### src/rtl/mips_control_unit.sv
// Multicycle MIPS main-control FSM: Moore decode of every datapath strobe from state and wait counter.
// Define MIPS_CTRL_EXCEPTION_EN to add the EXC/EXC_JMP overflow and illegal-opcode trap path.
module mips_control_unit #(
    parameter int unsigned MEM_WAIT_CYCLES = 1,
    parameter logic [31:0] EXC_VECTOR      = 32'h0000_00FC
) (
    input  logic       Clk,
    input  logic       Reset,
    input  logic [5:0] Opcode,
    input  logic [5:0] Funct,
    input  logic       ALU_zero,
    input  logic       ALU_overflow,
    output logic       PC_load,
    output logic [1:0] PCSource,
    output logic       IorD,
    output logic       wr,
    output logic       IR_load,
    output logic       MDR_load,
    output logic       A_load,
    output logic       B_load,
    output logic       ALUOut_load,
    output logic       ALUSrcA,
    output logic [1:0] ALUSrcB,
    output logic [2:0] ALU_sel,
    output logic       RegDst,
    output logic       MemtoReg,
    output logic       RegWrite,
    output logic       DP_reset,
    output logic       EPC_load,
    output logic [3:0] State
);

    typedef enum logic [3:0] {
        S_RST      = 4'd0,  S_FETCH   = 4'd1,  S_DECODE  = 4'd2,  S_R_EXEC  = 4'd3,
        S_R_WB     = 4'd4,  S_MEM_ADDR = 4'd5, S_MEM_READ = 4'd6, S_LW_WB  = 4'd7,
        S_MEM_WRITE = 4'd8, S_BRANCH  = 4'd9,  S_JUMP    = 4'd10, S_I_EXEC  = 4'd11,
        S_I_WB     = 4'd12, S_ILLEGAL = 4'd13, S_EXC     = 4'd14, S_EXC_JMP = 4'd15
    } state_e;

    localparam logic [2:0] ALU_NONE = 3'b000;
    localparam logic [2:0] ALU_ADD  = 3'b001;
    localparam logic [2:0] ALU_SUB  = 3'b010;
    localparam logic [2:0] ALU_AND  = 3'b011;
    localparam logic [2:0] ALU_XOR  = 3'b110;
    localparam logic [2:0] WAIT_LAST = 3'(MEM_WAIT_CYCLES);

    if (MEM_WAIT_CYCLES > 7 || EXC_VECTOR[1:0] != 2'b00) begin : g_param_check
        $error("mips_control_unit: MEM_WAIT_CYCLES must be 0..7 and EXC_VECTOR word aligned");
    end

    state_e     state_q, state_d;
    logic [2:0] wait_q, wait_d;
    logic       last_cnt;
    logic       funct_ok;
    logic [2:0] r_alu_sel;
    logic       pc_write, pc_write_cond;

    assign last_cnt = (wait_q == WAIT_LAST);

    // NOTE: every always_comb variable gets a default first, so no path can infer a latch.
    always_comb begin
        r_alu_sel = ALU_NONE;
        funct_ok  = 1'b1;
        case (Funct)
            6'b100000: r_alu_sel = ALU_ADD;
            6'b100010: r_alu_sel = ALU_SUB;
            6'b100100: r_alu_sel = ALU_AND;
            6'b100110: r_alu_sel = ALU_XOR;
            default:   funct_ok  = 1'b0;
        endcase
    end

`ifdef MIPS_CTRL_EXCEPTION_EN
    logic r_trap;
    assign r_trap = ALU_overflow && (Funct == 6'b100000 || Funct == 6'b100010);
`else
    logic unused_overflow;
    assign unused_overflow = ALU_overflow;
`endif

    always_comb begin
        state_d = state_q;
        case (state_q)
            S_RST:    state_d = S_FETCH;
            S_FETCH:  if (last_cnt) state_d = S_DECODE;
            S_DECODE: begin
                case (Opcode)
                    6'b000000:            state_d = S_R_EXEC;
                    6'b100011, 6'b101011: state_d = S_MEM_ADDR;
                    6'b000100:            state_d = S_BRANCH;
                    6'b000010:            state_d = S_JUMP;
                    6'b001000:            state_d = S_I_EXEC;
                    default:              state_d = S_ILLEGAL;
                endcase
            end
`ifdef MIPS_CTRL_EXCEPTION_EN
            S_R_EXEC:  state_d = !funct_ok ? S_ILLEGAL : (r_trap ? S_EXC : S_R_WB);
            S_I_EXEC:  state_d = ALU_overflow ? S_EXC : S_I_WB;
            S_ILLEGAL: state_d = S_EXC;
            S_EXC:     state_d = S_EXC_JMP;
            S_EXC_JMP: state_d = S_FETCH;
`else
            S_R_EXEC:  state_d = funct_ok ? S_R_WB : S_ILLEGAL;
            S_I_EXEC:  state_d = S_I_WB;
            S_ILLEGAL: state_d = S_FETCH;
`endif
            S_MEM_ADDR: state_d = (Opcode == 6'b101011) ? S_MEM_WRITE : S_MEM_READ;
            S_MEM_READ: if (last_cnt) state_d = S_LW_WB;
            S_R_WB, S_LW_WB, S_MEM_WRITE, S_BRANCH, S_JUMP, S_I_WB: state_d = S_FETCH;
            default:    state_d = S_RST;
        endcase
    end

    // The wait counter only advances while a memory-read state holds itself.
    assign wait_d = (state_d != state_q) ? 3'd0 : wait_q + 3'd1;

    // NOTE: sequential state uses non-blocking assignments so every flop samples pre-edge values.
    always_ff @(posedge Clk or negedge Reset) begin
        if (!Reset) begin
            state_q <= S_RST;
            wait_q  <= 3'd0;
        end else begin
            state_q <= state_d;
            wait_q  <= wait_d;
        end
    end

    always_comb begin
        pc_write      = 1'b0;
        pc_write_cond = 1'b0;
        PCSource      = 2'b00;
        IorD          = 1'b0;
        wr            = 1'b0;
        IR_load       = 1'b0;
        MDR_load      = 1'b0;
        A_load        = 1'b0;
        B_load        = 1'b0;
        ALUOut_load   = 1'b0;
        ALUSrcA       = 1'b0;
        ALUSrcB       = 2'b00;
        ALU_sel       = ALU_NONE;
        RegDst        = 1'b0;
        MemtoReg      = 1'b0;
        RegWrite      = 1'b0;
        DP_reset      = 1'b0;
        EPC_load      = 1'b0;
        case (state_q)
            S_RST: DP_reset = 1'b1;
            S_FETCH: begin
                ALUSrcB  = 2'b01;
                ALU_sel  = ALU_ADD;
                IR_load  = last_cnt;
                pc_write = last_cnt;
            end
            S_DECODE: begin
                A_load      = 1'b1;
                B_load      = 1'b1;
                ALUSrcB     = 2'b11;
                ALU_sel     = ALU_ADD;
                ALUOut_load = 1'b1;
            end
            S_R_EXEC: begin
                ALUSrcA     = 1'b1;
                ALU_sel     = r_alu_sel;
                ALUOut_load = 1'b1;
            end
            S_R_WB: begin
                RegDst   = 1'b1;
                RegWrite = 1'b1;
            end
            S_MEM_ADDR, S_I_EXEC: begin
                ALUSrcA     = 1'b1;
                ALUSrcB     = 2'b10;
                ALU_sel     = ALU_ADD;
                ALUOut_load = 1'b1;
            end
            S_MEM_READ: begin
                IorD     = 1'b1;
                MDR_load = last_cnt;
            end
            S_LW_WB: begin
                MemtoReg = 1'b1;
                RegWrite = 1'b1;
            end
            S_MEM_WRITE: begin
                IorD = 1'b1;
                wr   = 1'b1;
            end
            S_BRANCH: begin
                ALUSrcA       = 1'b1;
                ALU_sel       = ALU_SUB;
                pc_write_cond = 1'b1;
                PCSource      = 2'b01;
            end
            S_JUMP: begin
                pc_write = 1'b1;
                PCSource = 2'b10;
            end
            S_I_WB: RegWrite = 1'b1;
`ifdef MIPS_CTRL_EXCEPTION_EN
            S_EXC: begin
                ALUSrcB  = 2'b01;
                ALU_sel  = ALU_SUB;
                EPC_load = 1'b1;
            end
            S_EXC_JMP: begin
                pc_write = 1'b1;
                PCSource = 2'b11;
            end
`endif
            default: ;
        endcase
    end

    assign PC_load = pc_write | (pc_write_cond & ALU_zero);
    assign State   = state_q;

endmodule

### config.mk
export PLATFORM = asap7
export DESIGN_NAME = mips_control_unit
export DESIGN_NICKNAME = d
export VERILOG_FILES = /design/src/rtl/mips_control_unit.sv
export SDC_FILE = /design/constraint.sdc
export NUM_CORES = 1
export LEC_CHECK = 0
export ABC_AREA = 1
export ABC_CLOCK_PERIOD_IN_PS = 205
export BUFFER_PORTS_ARGS = -buffer_cell BUFx2_ASAP7_75t_R
export CORE_ASPECT_RATIO = 2
export CORE_MARGIN = 1
export CORE_UTILIZATION = 30
export CORNER = BC
export CTS_BUF_LIST = BUFx2_ASAP7_75t_R BUFx4_ASAP7_75t_R BUFx8_ASAP7_75t_R
export DETAILED_ROUTE_END_ITERATION = 10
export SYNTH_ARGS = -nofsm -noshare
export SYNTH_HDL_FRONTEND = slang
export SYNTH_SLANG_ARGS = --single-unit
### constraint.sdc
# times in ps, capacitances in fF
create_clock -name Clk -period 205 [get_ports Clk]
set_input_delay 61.5 -clock Clk [delete_from_list [all_inputs] [get_ports Clk]]
set_output_delay 61.5 -clock Clk [all_outputs]
set_load 3 [all_outputs]
* Word-level counts from Yosys, hierarchy flattened *
Cells that the tools add are included.

operators by class
  add/sub/neg operators = 1
  multiply operators = 0
  divide/modulo/power cells = 0
  magnitude comparators = 0
  equal/unequal tests = 24
  shift-type cells = 0
  muxes and demuxes = 25
  bitwise gates (word level) = 2
  reductions and logical operators = 11

operators by type and width
  kind                                            count
  == test 6 bit (second input constant)           6
  one-hot mux 4 bit (7 select lines)              1
  == test 4 bit (second input constant)           6
  one-hot mux 4 bit (5 select lines)              1
  == test 4 x 3 -> 1 bit (second input constant)  4
  two-way mux 4 bit                               4
  OR reduction 4 bit                              4
  two-way mux 1 bit                               13
  one-hot mux 3 bit (4 select lines)              1
  one-hot mux 3 bit (3 select lines)              1
  == test 4 x 2 -> 1 bit (second input constant)  2
  OR reduction 8 bit                              1
  == test 6 x 2 -> 1 bit (second input constant)  1
  == test 6 x 3 -> 1 bit (second input constant)  1
  == test 6 x 4 -> 1 bit (second input constant)  1
  logical NOT 6 bit                               1
  one-hot mux 2 bit (3 select lines)              1
  OR reduction 2 bit                              3
  == test 4 x 1 -> 1 bit (second input constant)  1
  logical NOT 4 bit                               1
  inequality test 4 bit                           1
  one-hot mux 2 bit (2 select lines)              1
  adder 3 x 1 -> 3 bit (second input constant)    1
  == test 3 x 1 -> 1 bit (second input constant)  1
  other kinds (5)                                 5

word-level totals
  bits in registers = 7
  latch bits = 0
  bits in writable memories = 0
  ROM bits = 0
  bits of input ports = 16
  output and inout bits = 25
  word-level logic and storage cells = 65
  memories = 0

* Depth between registers and ports, before layout *
Gate-level depths: netlist (run 1).

  depth after elaboration = 7
  mapped depth = 11
  mapped depth without buffers = 10

* Worst setup path before layout (run 1) *
No wires, ideal clock.

  path kind = flip-flop to output port
  start = register state_q[2], in the netlist State[2]
  end = output ALU_sel[0]
  data arrival time = 182.2 ps
  data required time = 143.5 ps
  path slack = -38.7 ps
  cell stages (with the launch flop) = 6
  path buffers = 0
  cell sequence = DFFASRHQNx1 INVx2 NAND2x1 NOR2x1 OR3x4 AO221x1

on the way
  longest elaborated chain between the ends = 3
  elaborated cells on any way between the ends = 8
  classes of those cells = eq/ne: 6; mux: 1; reduce/logical: 1

RTL lines
  item                                                  line  text
  from (decl)                                           51    state_e state_q, state_d;
  from (signal assigned)                                123   state_q <= state_d;
  == test 4 x 1 -> 1 bit, or another cell as far along  147   case (state_q)
  OR reduction 4 bit (no line)                          --
  one-hot mux 3 bit (3 select lines) *                  147
  to (decl)                                             24    output logic [2:0] ALU_sel,

Every way passes the cells marked *; elsewhere a longest branch is shown, timed or not.

* Final worst setup path (run 1) *
  start = register state_q[1], in the netlist State[1]
  end = output ALU_sel[0]

The elaborated chain is that of the path after synthesis.

==> flow_metrics.py, run 1 <==
metrics = {
    "synth": {
        "synth_compound_area_share_pct": 16.57,
        "synth_comb_area_leader": "simple AND/OR/NAND/NOR gates",
        "netlist_instances": 141,
        "yosys.area.top_type": "DFFASRHQNx1",
        "synth_area_leaders": "DFFASRHQNx1, NOR2x1, NAND2x1",
        "synthDistinctLibCells": 31,
        "synth.most_common_cell": "NOR2x1",
        "ys_ff_latch": 7,
        "synthAdderAreaFrac_pct": 0,
        "syn_area_sq_um": 15.75,
        "synth_top_area_share_pct": 16.85,
        "ys_async_sr_fraction_pct": 100.0,
        "seq_area_frac_synth_pct": 16.85,
        "synthFlopType": "DFFASRHQNx1",
        "yosys.area_share.simple_pct": 51.57,
        "synth_xor_area_share_pct": 2.037,
        "ys_top_cells_by_count": "NOR2x1, INVx1, NAND2x1",
        "avgSynthCellArea_sq_um": 0.1117,
        "ys_warn_count": 1,
    },
    "power": {
        "p_leak_uw": 0.02091,
        "peakVddDrop_uv": 11520,
        "power_uw": 1029,
        "p_per_area_nw_per_um2": 36320,
    },
    "detailed_routing": {
        "routed_wl_um": 377,
        "first_iter_violations": 25,
        "wl_per_cell_um": 1.204,
        "viasPerCell": 4.642,
        "drt-m2-wl_um": 104,
        "firstDrtPassIters": 2,
        "top_layer_used": "M5",
        "drcViolationCount": 0,
        "ant_nets": 0,
        "m3_length_um": 235,
        "dr_total_vias": 1453,
        "dr_wl_m4_um": 20,
    },
    "place": {
        "gp_congestion": 0.4911,
        "dp_hpwl_um": 332.7,
        "pre_cts_ws_ps": -22.95,
        "portBuffers": 38,
    },
    "timing": {
        "period_needed_ps": 256.0,
        "finalHoldViolCount": 0,
        "finalSetupViolCount": 24,
        "fin_crit_sh_pct": 124.9,
        "tightest_slew_ps": 50.83,
        "report.final.slew_viol_count": 0,
        "slew_headroom_pct": 84.12,
        "rsz0062_at_grt": "yes",
        "worst_slack_ps": -50.95,
        "fin_worst_skew_ps": 1.370,
        "fmax_ghz": 3.907,
    },
    "layout": {
        "drive_gt1_share_pct": 57.32,
        "multi_input_area_sq_um": 11.98,
        "seqCellArea_sq_um": 2.654,
        "area_growth_pct": 79.91,
        "fill_cells": 289,
        "num_antenna_cells": 0,
        "nNetsFinal": 256,
    },
    "min_path": {
        "hp-class": "input port to asynchronous set/reset pin",
    },
    "critical_path": {
        "critPathMaxFanout": 4,
        "critPathKind": "flop to output port",
        "cp.required_ps": 144,
        "r2r_cells": 14,
        "startpoint_type": "flop",
        "cp.arrival_ps": 194,
        "reg2reg_slack_ps": -24,
        "r2r-end": "wait_q[1]",
        "r2r-start": "State[2]",
        "critPathCaptureType": "output port",
    },
    "clock_tree": {
        "cts_buffer_depth": 2,
        "root_buffer": "BUFx2",
        "tritoncts": "built",
        "cts_sinks": 7,
        "ctsHtreeMaxLevel": 1,
        "insertion_delay_ps": 27,
        "clk_pin_slew_ps": 11,
        "cts_buffers": 3,
    },
    "floorplanning": {
        "ioPinCount": 41,
        "dieArea_sq_um": 87.20,
        "core_area_sq_um": 50.71,
        "die_w_um": 7.122,
        "fp-row-count": 37,
        "start_util_pct": 31.05,
        "die-height_um": 12.24,
    },
    "grt": {
        "grt_pass1_wl_um": 617,
        "grt_max_degree": 8,
        "track_usage_pct": 5.493,
        "overflow": 0,
        "grt_pass1_vias": 1522,
    },
    "outcome": {
        "violations": "setup timing",
        "run_status": "complete, but fails checks",
    },
    "run": {
        "max_cap_viol_count": 0,
    },
}
cell families after synthesis:
logic type,count (synthesis)
AND/OR/NAND/NOR,74
other,2
AO/OA/AOI/OAI,23
XOR/XNOR,2
flip-flops,7
buffers and inverters,33
metrics by stage:
stage | TNS (ps) | util (%) | hold slack [ps] | cells | cell area [sq um]
floorplan | -45.33 | - | 44.60 | 147 | 16.32
global placement | -99.70 | 47.53 | 60.00 | 290 | 24.10
detailed placement | -100.5 | 47.53 | 59.82 | 290 | 24.10
CTS | -574.9 | 52.42 | 29.91 | 303 | 26.58
global route | -790.5 | 55.87 | 29.10 | 313 | 28.33
finish | -637.4 | 55.87 | 30.05 | 313 | 28.33
metal layers:
| metal | track usage [%] | vias to the layer above |
|---|---|---|
| M7 | 0 | - |
| M6 | 0 | 0 |
| M5 | 1.364 | 0 |
| M4 | 1.984 | 28 |
| M3 | 14.17 | 46 |
| M2 | 8.301 | 757 |
| M1 | - | 622 |
sequential cells by signal (all words and copies together), names as in the netlist:
signal,cells
State,4
wait_q,3
report_power, final:
group	leakage [uW]	total, uW	internal [uW]	switching [uW]
registers	0.000749	78.7	66.6	12.2
clock network	0.000174	44.5	25.7	18.8
logic	0.0200	906	457	448
total	0.0209	1030	549	479
worst max-delay path, stage by stage, from the launching register on:
cell and delay [ps]:
DFFASRHQNx1 42, BUFx6f 17, NOR2x1 14, INVx2 11, NOR2x2 10, OR3x4 33
AO221x1 23, BUFx3 15
area by class of cell:
class	instances	share of cell area, %
multi-input cells	99	42.31
repair buffers	92	32.84
flip-flops and latches	7	9.367
well taps	74	7.617
inverters	29	5.610
tie cells	8	1.235
clock buffers	4	1.029
worst max-delay path by stage:
stage / cells after the start / slack (ps) / end / start
after detailed placement: 8 / -23 / ALU_sel[0] / State[1]
after floorplan: 5 / -33 / ALU_sel[0] / State[3]
final: 7 / -51 / ALU_sel[0] / State[1]
after CTS: 7 / -50 / ALU_sel[0] / State[1]
after global placement: 8 / -23 / ALU_sel[0] / State[1]
after global routing: 7 / -56 / ALU_sel[0] / State[1]
layout by cell type (no fill, tap or decap), types with 6 or more instances in the layout:
cell          n
NOR3x1        6
BUFx6f       25
NAND3x1       7
BUFx3        47
AND2x4        6
NAND2x1      14
OAI21x1      10
BUFx2        22
INVx1        20
NOR2x1       15
DFFASRHQNx1   7
NOR2x2       12
TIEHIx1       7
repair_timing:
| action | CTS | global route |
|---|---|---|
| setup buffers | 10 | 15 |
| endpoints found under the setup margin | 23 | 25 |
| pin swaps | 8 | 12 |
| gates resized for setup | 46 | 27 |
| hold buffers | 0 | 0 |
Power figures use the tool's default switching activity.
==> run 2, diff against run 1 <==
- CELL_PAD_IN_SITES_DETAIL_PLACEMENT: unset -> 0
- CELL_PAD_IN_SITES_GLOBAL_PLACEMENT: unset -> 2
- CORE_UTILIZATION: 30 -> 28
- PLACE_DENSITY_LB_ADDON: unset -> 0.1
==> flow_metrics.py, run 2 (synthesis gave the netlist of run 1 again) <==
metrics = {
    "outcome": {
        "run_status": "complete, but fails checks",
        "violations": "setup timing",
    },
    "timing": {
        "fin_worst_skew_ps": 1.281,
        "tightest_slew_ps": 44.81,
        "report.final.slew_viol_count": 0,
        "finalHoldViolCount": 0,
        "slew_headroom_pct": 86.00,
        "worst_slack_ps": -50.39,
        "rsz0062_at_grt": "yes",
        "whs_ps": 29.83,
        "fmax_ghz": 3.916,
        "tns_ps": -711.1,
        "finalSetupViolCount": 24,
        "period_needed_ps": 255.4,
        "fin_crit_sh_pct": 124.6,
    },
    "power": {
        "peakVddDrop_uv": 12500,
        "p_per_area_nw_per_um2": 35570,
        "power_uw": 941.3,
        "p_leak_uw": 0.01798,
    },
    "floorplanning": {
        "dieArea_sq_um": 92.03,
        "start_util_pct": 29.30,
        "fp-row-count": 38,
        "core_area_sq_um": 53.74,
        "die-height_um": 12.60,
        "die_w_um": 7.302,
        "ioPinCount": 41,
    },
    "detailed_routing": {
        "ant_nets": 0,
        "viasPerCell": 4.528,
        "routed_wl_um": 404,
        "first_iter_violations": 15,
        "dr_wl_m4_um": 31,
        "dr_total_vias": 1399,
        "m3_length_um": 241,
        "drcViolationCount": 0,
        "wl_per_cell_um": 1.307,
        "firstDrtPassIters": 2,
        "drt-m2-wl_um": 116,
    },
    "clock_tree": {
        "cts_buffers": 3,
        "clk_pin_slew_ps": 11,
        "cts_sinks": 7,
        "cts_hold_buf": 0,
        "cts_buffer_depth": 2,
        "insertion_delay_ps": 27,
        "ctsHtreeMaxLevel": 1,
        "tritoncts": "built",
        "root_buffer": "BUFx2",
    },
    "layout": {
        "seqCellArea_sq_um": 2.654,
        "drive_gt1_share_pct": 55.36,
        "final_common_cell": "BUFx3",
        "multi_input_area_sq_um": 11.69,
        "largest_reg_flops": 4,
        "nNetsFinal": 250,
        "area_growth_pct": 68.06,
        "num_antenna_cells": 0,
        "layout_common_cells": "BUFx3, BUFx2, INVx1",
        "fill_cells": 327,
        "stdcell_area_sq_um": 26.46,
    },
    "grt": {
        "grt_pass1_wl_um": 672,
        "overflow": 0,
        "grt_max_degree": 8,
        "track_usage_pct": 5.704,
        "grt_pass1_vias": 1486,
    },
    "place": {
        "dp_hpwl_um": 372.5,
        "gp_congestion": 0.5157,
        "dpl_cell_area_sq_um": 24.63,
        "portBuffers": 38,
    },
    "critical_path": {
        "r2r-start": "State[3]",
        "cp.arrival_ps": 194,
        "critPathMaxFanout": 3,
        "r2r-end": "wait_q[1]",
        "r2r_cells": 12,
        "critPathCaptureType": "output port",
        "critPathKind": "flop to output port",
        "startpoint_type": "flop",
        "cp.required_ps": 144,
        "reg2reg_slack_ps": -27,
    },
    "run": {
        "max_cap_viol_count": 0,
    },
    "min_path": {
        "hp-class": "input port to asynchronous set/reset pin",
    },
}
-- run 2: metal layers --
layer	track usage (%)	part of all wire [%]	vias to the layer above
M6	0	0	0
M3	14.05	60	54
M7	0	0	-
M1	-	-	610
M4	1.875	7.7	20
M2	9.341	29	715
M5	1.697	3.7	0
-- run 2: worst max-delay path by stage --
stage	slack, ps	startpoint	to	cells past startpoint
floorplan	-33	State[3]	ALU_sel[0]	5
global placement	-22	State[3]	ALU_sel[0]	6
detailed placement	-23	State[3]	ALU_sel[0]	6
CTS	-50	State[1]	ALU_sel[0]	8
global route	-55	State[1]	ALU_sel[0]	8
finish	-50	State[1]	ALU_sel[0]	8
-- run 2: cell type report --
cell class                 instances  area share (%)
clock buffer                       4           1.102
inverter                          29           5.895
multi-input combinational         99           44.19
sequential                         7           10.03
tap                               76           8.375
tie                                8           1.322
timing repair buffer              86           29.09
-- run 2: report_power, final --
part           switching (uW)  total, uW  internal (uW)
clock                    18.2       43.8           25.7
sequential               19.0       85.7           66.7
combinational             421        812            390
total                     459        941            483
-- run 2: worst max-delay path, stage by stage, from the launching register on --
cell,delay (ps)
DFFASRHQNx1,42
BUFx6f,18
INVx8,7
NOR2x2,8
INVx2,9
NOR2x2,9
OR3x4,33
AO221x1,24
BUFx3,16
-- run 2: timing repair --
action | 4_1_cts | 5_1_grt
endpoints found under the setup margin | 23 | 24
setup buffers | 3 | 6
resized for setup | 11 | 16
gates cloned | 0 | 0
pin swaps | 3 | 3
-- run 2: per-stage QoR --
stage / instances / setup slack [ps] / util [%]
2_1_floorplan: 147 / -32.94 / -
3_3_place_gp: 298 / -22.11 / 45.82
3_5_place_dp: 298 / -23.38 / 45.82
4_1_cts: 304 / -50.49 / 47.53
5_1_grt: 309 / -55.35 / 49.24
6_report: 309 / -50.39 / 49.24
==> run 3, diff against run 2 <==
- CTS_CLUSTER_SIZE: unset -> 30
- SETUP_SLACK_MARGIN: unset -> 20.0
==> flow_metrics.py, run 3 (synthesis gave the netlist of run 1 again) <==
metrics = {
    "timing": {
        "report.final.slew_viol_count": 0,
        "tightest_slew_ps": 40.55,
        "fin_crit_sh_pct": 124.7,
        "whs_ps": 29.99,
        "slew_headroom_pct": 87.33,
        "rsz0062_at_grt": "yes",
        "finalHoldViolCount": 0,
        "finalSetupViolCount": 23,
        "fmax_ghz": 3.911,
        "period_needed_ps": 255.7,
        "fin_worst_skew_ps": 1.097,
        "worst_slack_ps": -50.68,
    },
    "critical_path": {
        "cp.depth": 6,
        "cp.required_ps": 144,
        "critPathCaptureType": "output port",
        "critPathKind": "flop to output port",
        "critPathMaxFanout": 4,
        "worstPathCellList": "BUFx3 -> NAND2x2 -> NOR2x2 -> OR3x4 -> AO221x1 -> BUFx3",
        "startpoint_type": "flop",
        "critPathBufInv": 2,
        "crit_path_max_incr_delay_ps": 53,
        "cp_slowest_cell": "DFFASRHQNx1",
        "critPathMostFrequentCell": "BUFx3",
        "cp.arrival_ps": 194,
        "r2r_cells": 13,
        "worst_path_dominant_cell_family": "flip-flops",
    },
    "detailed_routing": {
        "wl_per_cell_um": 1.290,
        "first_iter_violations": 19,
        "top_layer_used": "M5",
        "dr_total_vias": 1419,
        "drt-m2-wl_um": 121,
        "m3_length_um": 248,
        "dr_wl_m4_um": 26,
        "drcViolationCount": 0,
        "routed_wl_um": 409,
        "viasPerCell": 4.476,
        "ant_nets": 0,
        "firstDrtPassIters": 2,
    },
    "place": {
        "pre_cts_ws_ps": -24.11,
        "placed_cells": 295,
        "dp_hpwl_um": 367.6,
        "portBuffers": 38,
        "dpl_cell_area_sq_um": 24.39,
        "gp_congestion": 0.5147,
    },
    "floorplanning": {
        "dieArea_sq_um": 92.03,
        "fp-row-count": 38,
        "ioPinCount": 41,
        "die_w_um": 7.302,
        "start_util_pct": 29.30,
        "die-height_um": 12.60,
        "core_area_sq_um": 53.74,
    },
    "clock_tree": {
        "cts_buffer_depth": 2,
        "tritoncts": "built",
        "cts_buffers": 3,
        "ctsHtreeMaxLevel": 1,
        "cts_sinks": 7,
        "cts_hold_buf": 0,
        "insertion_delay_ps": 27,
        "root_buffer": "BUFx2",
        "clk_pin_slew_ps": 11,
    },
    "layout": {
        "nNetsFinal": 258,
        "drive_gt1_share_pct": 57.68,
        "layout_common_cells": "BUFx3, BUFx2, BUFx6f",
        "largest_reg_flops": 4,
        "final_common_cell": "BUFx3",
        "area_growth_pct": 80.10,
        "num_antenna_cells": 0,
        "fin_cells": 317,
        "stdcell_area_sq_um": 28.36,
    },
    "run": {
        "max_cap_viol_count": 0,
    },
    "power": {
        "peakVddDrop_uv": 14000,
        "p_leak_uw": 0.02020,
        "p_per_area_nw_per_um2": 37850,
    },
    "outcome": {
        "violations": "setup timing",
        "run_status": "complete, but fails checks",
    },
    "grt": {
        "overflow": 0,
        "track_usage_pct": 5.696,
        "grt_pass1_wl_um": 670,
        "grt_max_degree": 8,
        "grt_pass1_vias": 1497,
    },
    "min_path": {
        "hp-class": "input port to asynchronous set/reset pin",
    },
}
-- run 3: area by class of cell --
class,instances,area (sq um)
fillers,328,25.38
flip-flops and latches,7,2.654
tie cells,8,0.3499
multi-input cells,99,11.82
inverters,29,1.604
clock buffers,4,0.2916
repair buffers,94,9.419
well taps,76,2.216
-- run 3: through the flow --
stage / util, % / power, uW / TNS, ps
after floorplan: - / 572.3 / -48.16
after global placement: 45.39 / 806.5 / -133.0
after detailed placement: 45.39 / 809.0 / -146.1
after CTS: 50.98 / 1031 / -593.3
after global routing: 52.77 / 1114 / -778.4
final: 52.77 / 1073 / -638.5
-- run 3: routing by layer --
metal / GRT usage (%) / vias up
M5: 1.349 / 0
M3: 14.18 / 42
M4: 2.016 / 17
M6: 0 / 0
M7: 0 / -
M1: - / 626
M2: 9.341 / 734
-- run 3: final timing paths --
kind	start	to	slack, ps
max in group asynchronous	Reset	State[2]	164
min in group Clk	wait_q[2]	wait_q[2]	61
setup / recovery	State[2]	ALU_sel[0]	-51
hold / removal	Reset	wait_q[1]	30
setup reg to reg	State[3]	wait_q[0]	-27
hold reg to reg	wait_q[2]	wait_q[2]	61
-- run 3: where the power goes --
group	switching (uW)	internal, uW
combinational	457	494
clock	18.3	25.7
sequential	12.1	66.5
-- run 3: what timing repair did --
action | CTS | global route
pin swaps | 9 | 9
hold endpoints to repair | 0 | 0
setup buffers | 12 | 6
endpoints found under the setup margin | 31 | 31
gates resized for setup | 49 | 12
-- run 3: worst register-to-register path, delay by kind of cell, from the launching register on --
| family | cells | stage delay (ps) |
|---|---|---|
| buffers and inverters | 5 | 74 |
| AND/OR/NAND/NOR | 6 | 71 |
| flip-flops | 1 | 42 |
| AO/OA/AOI/OAI | 2 | 32 |
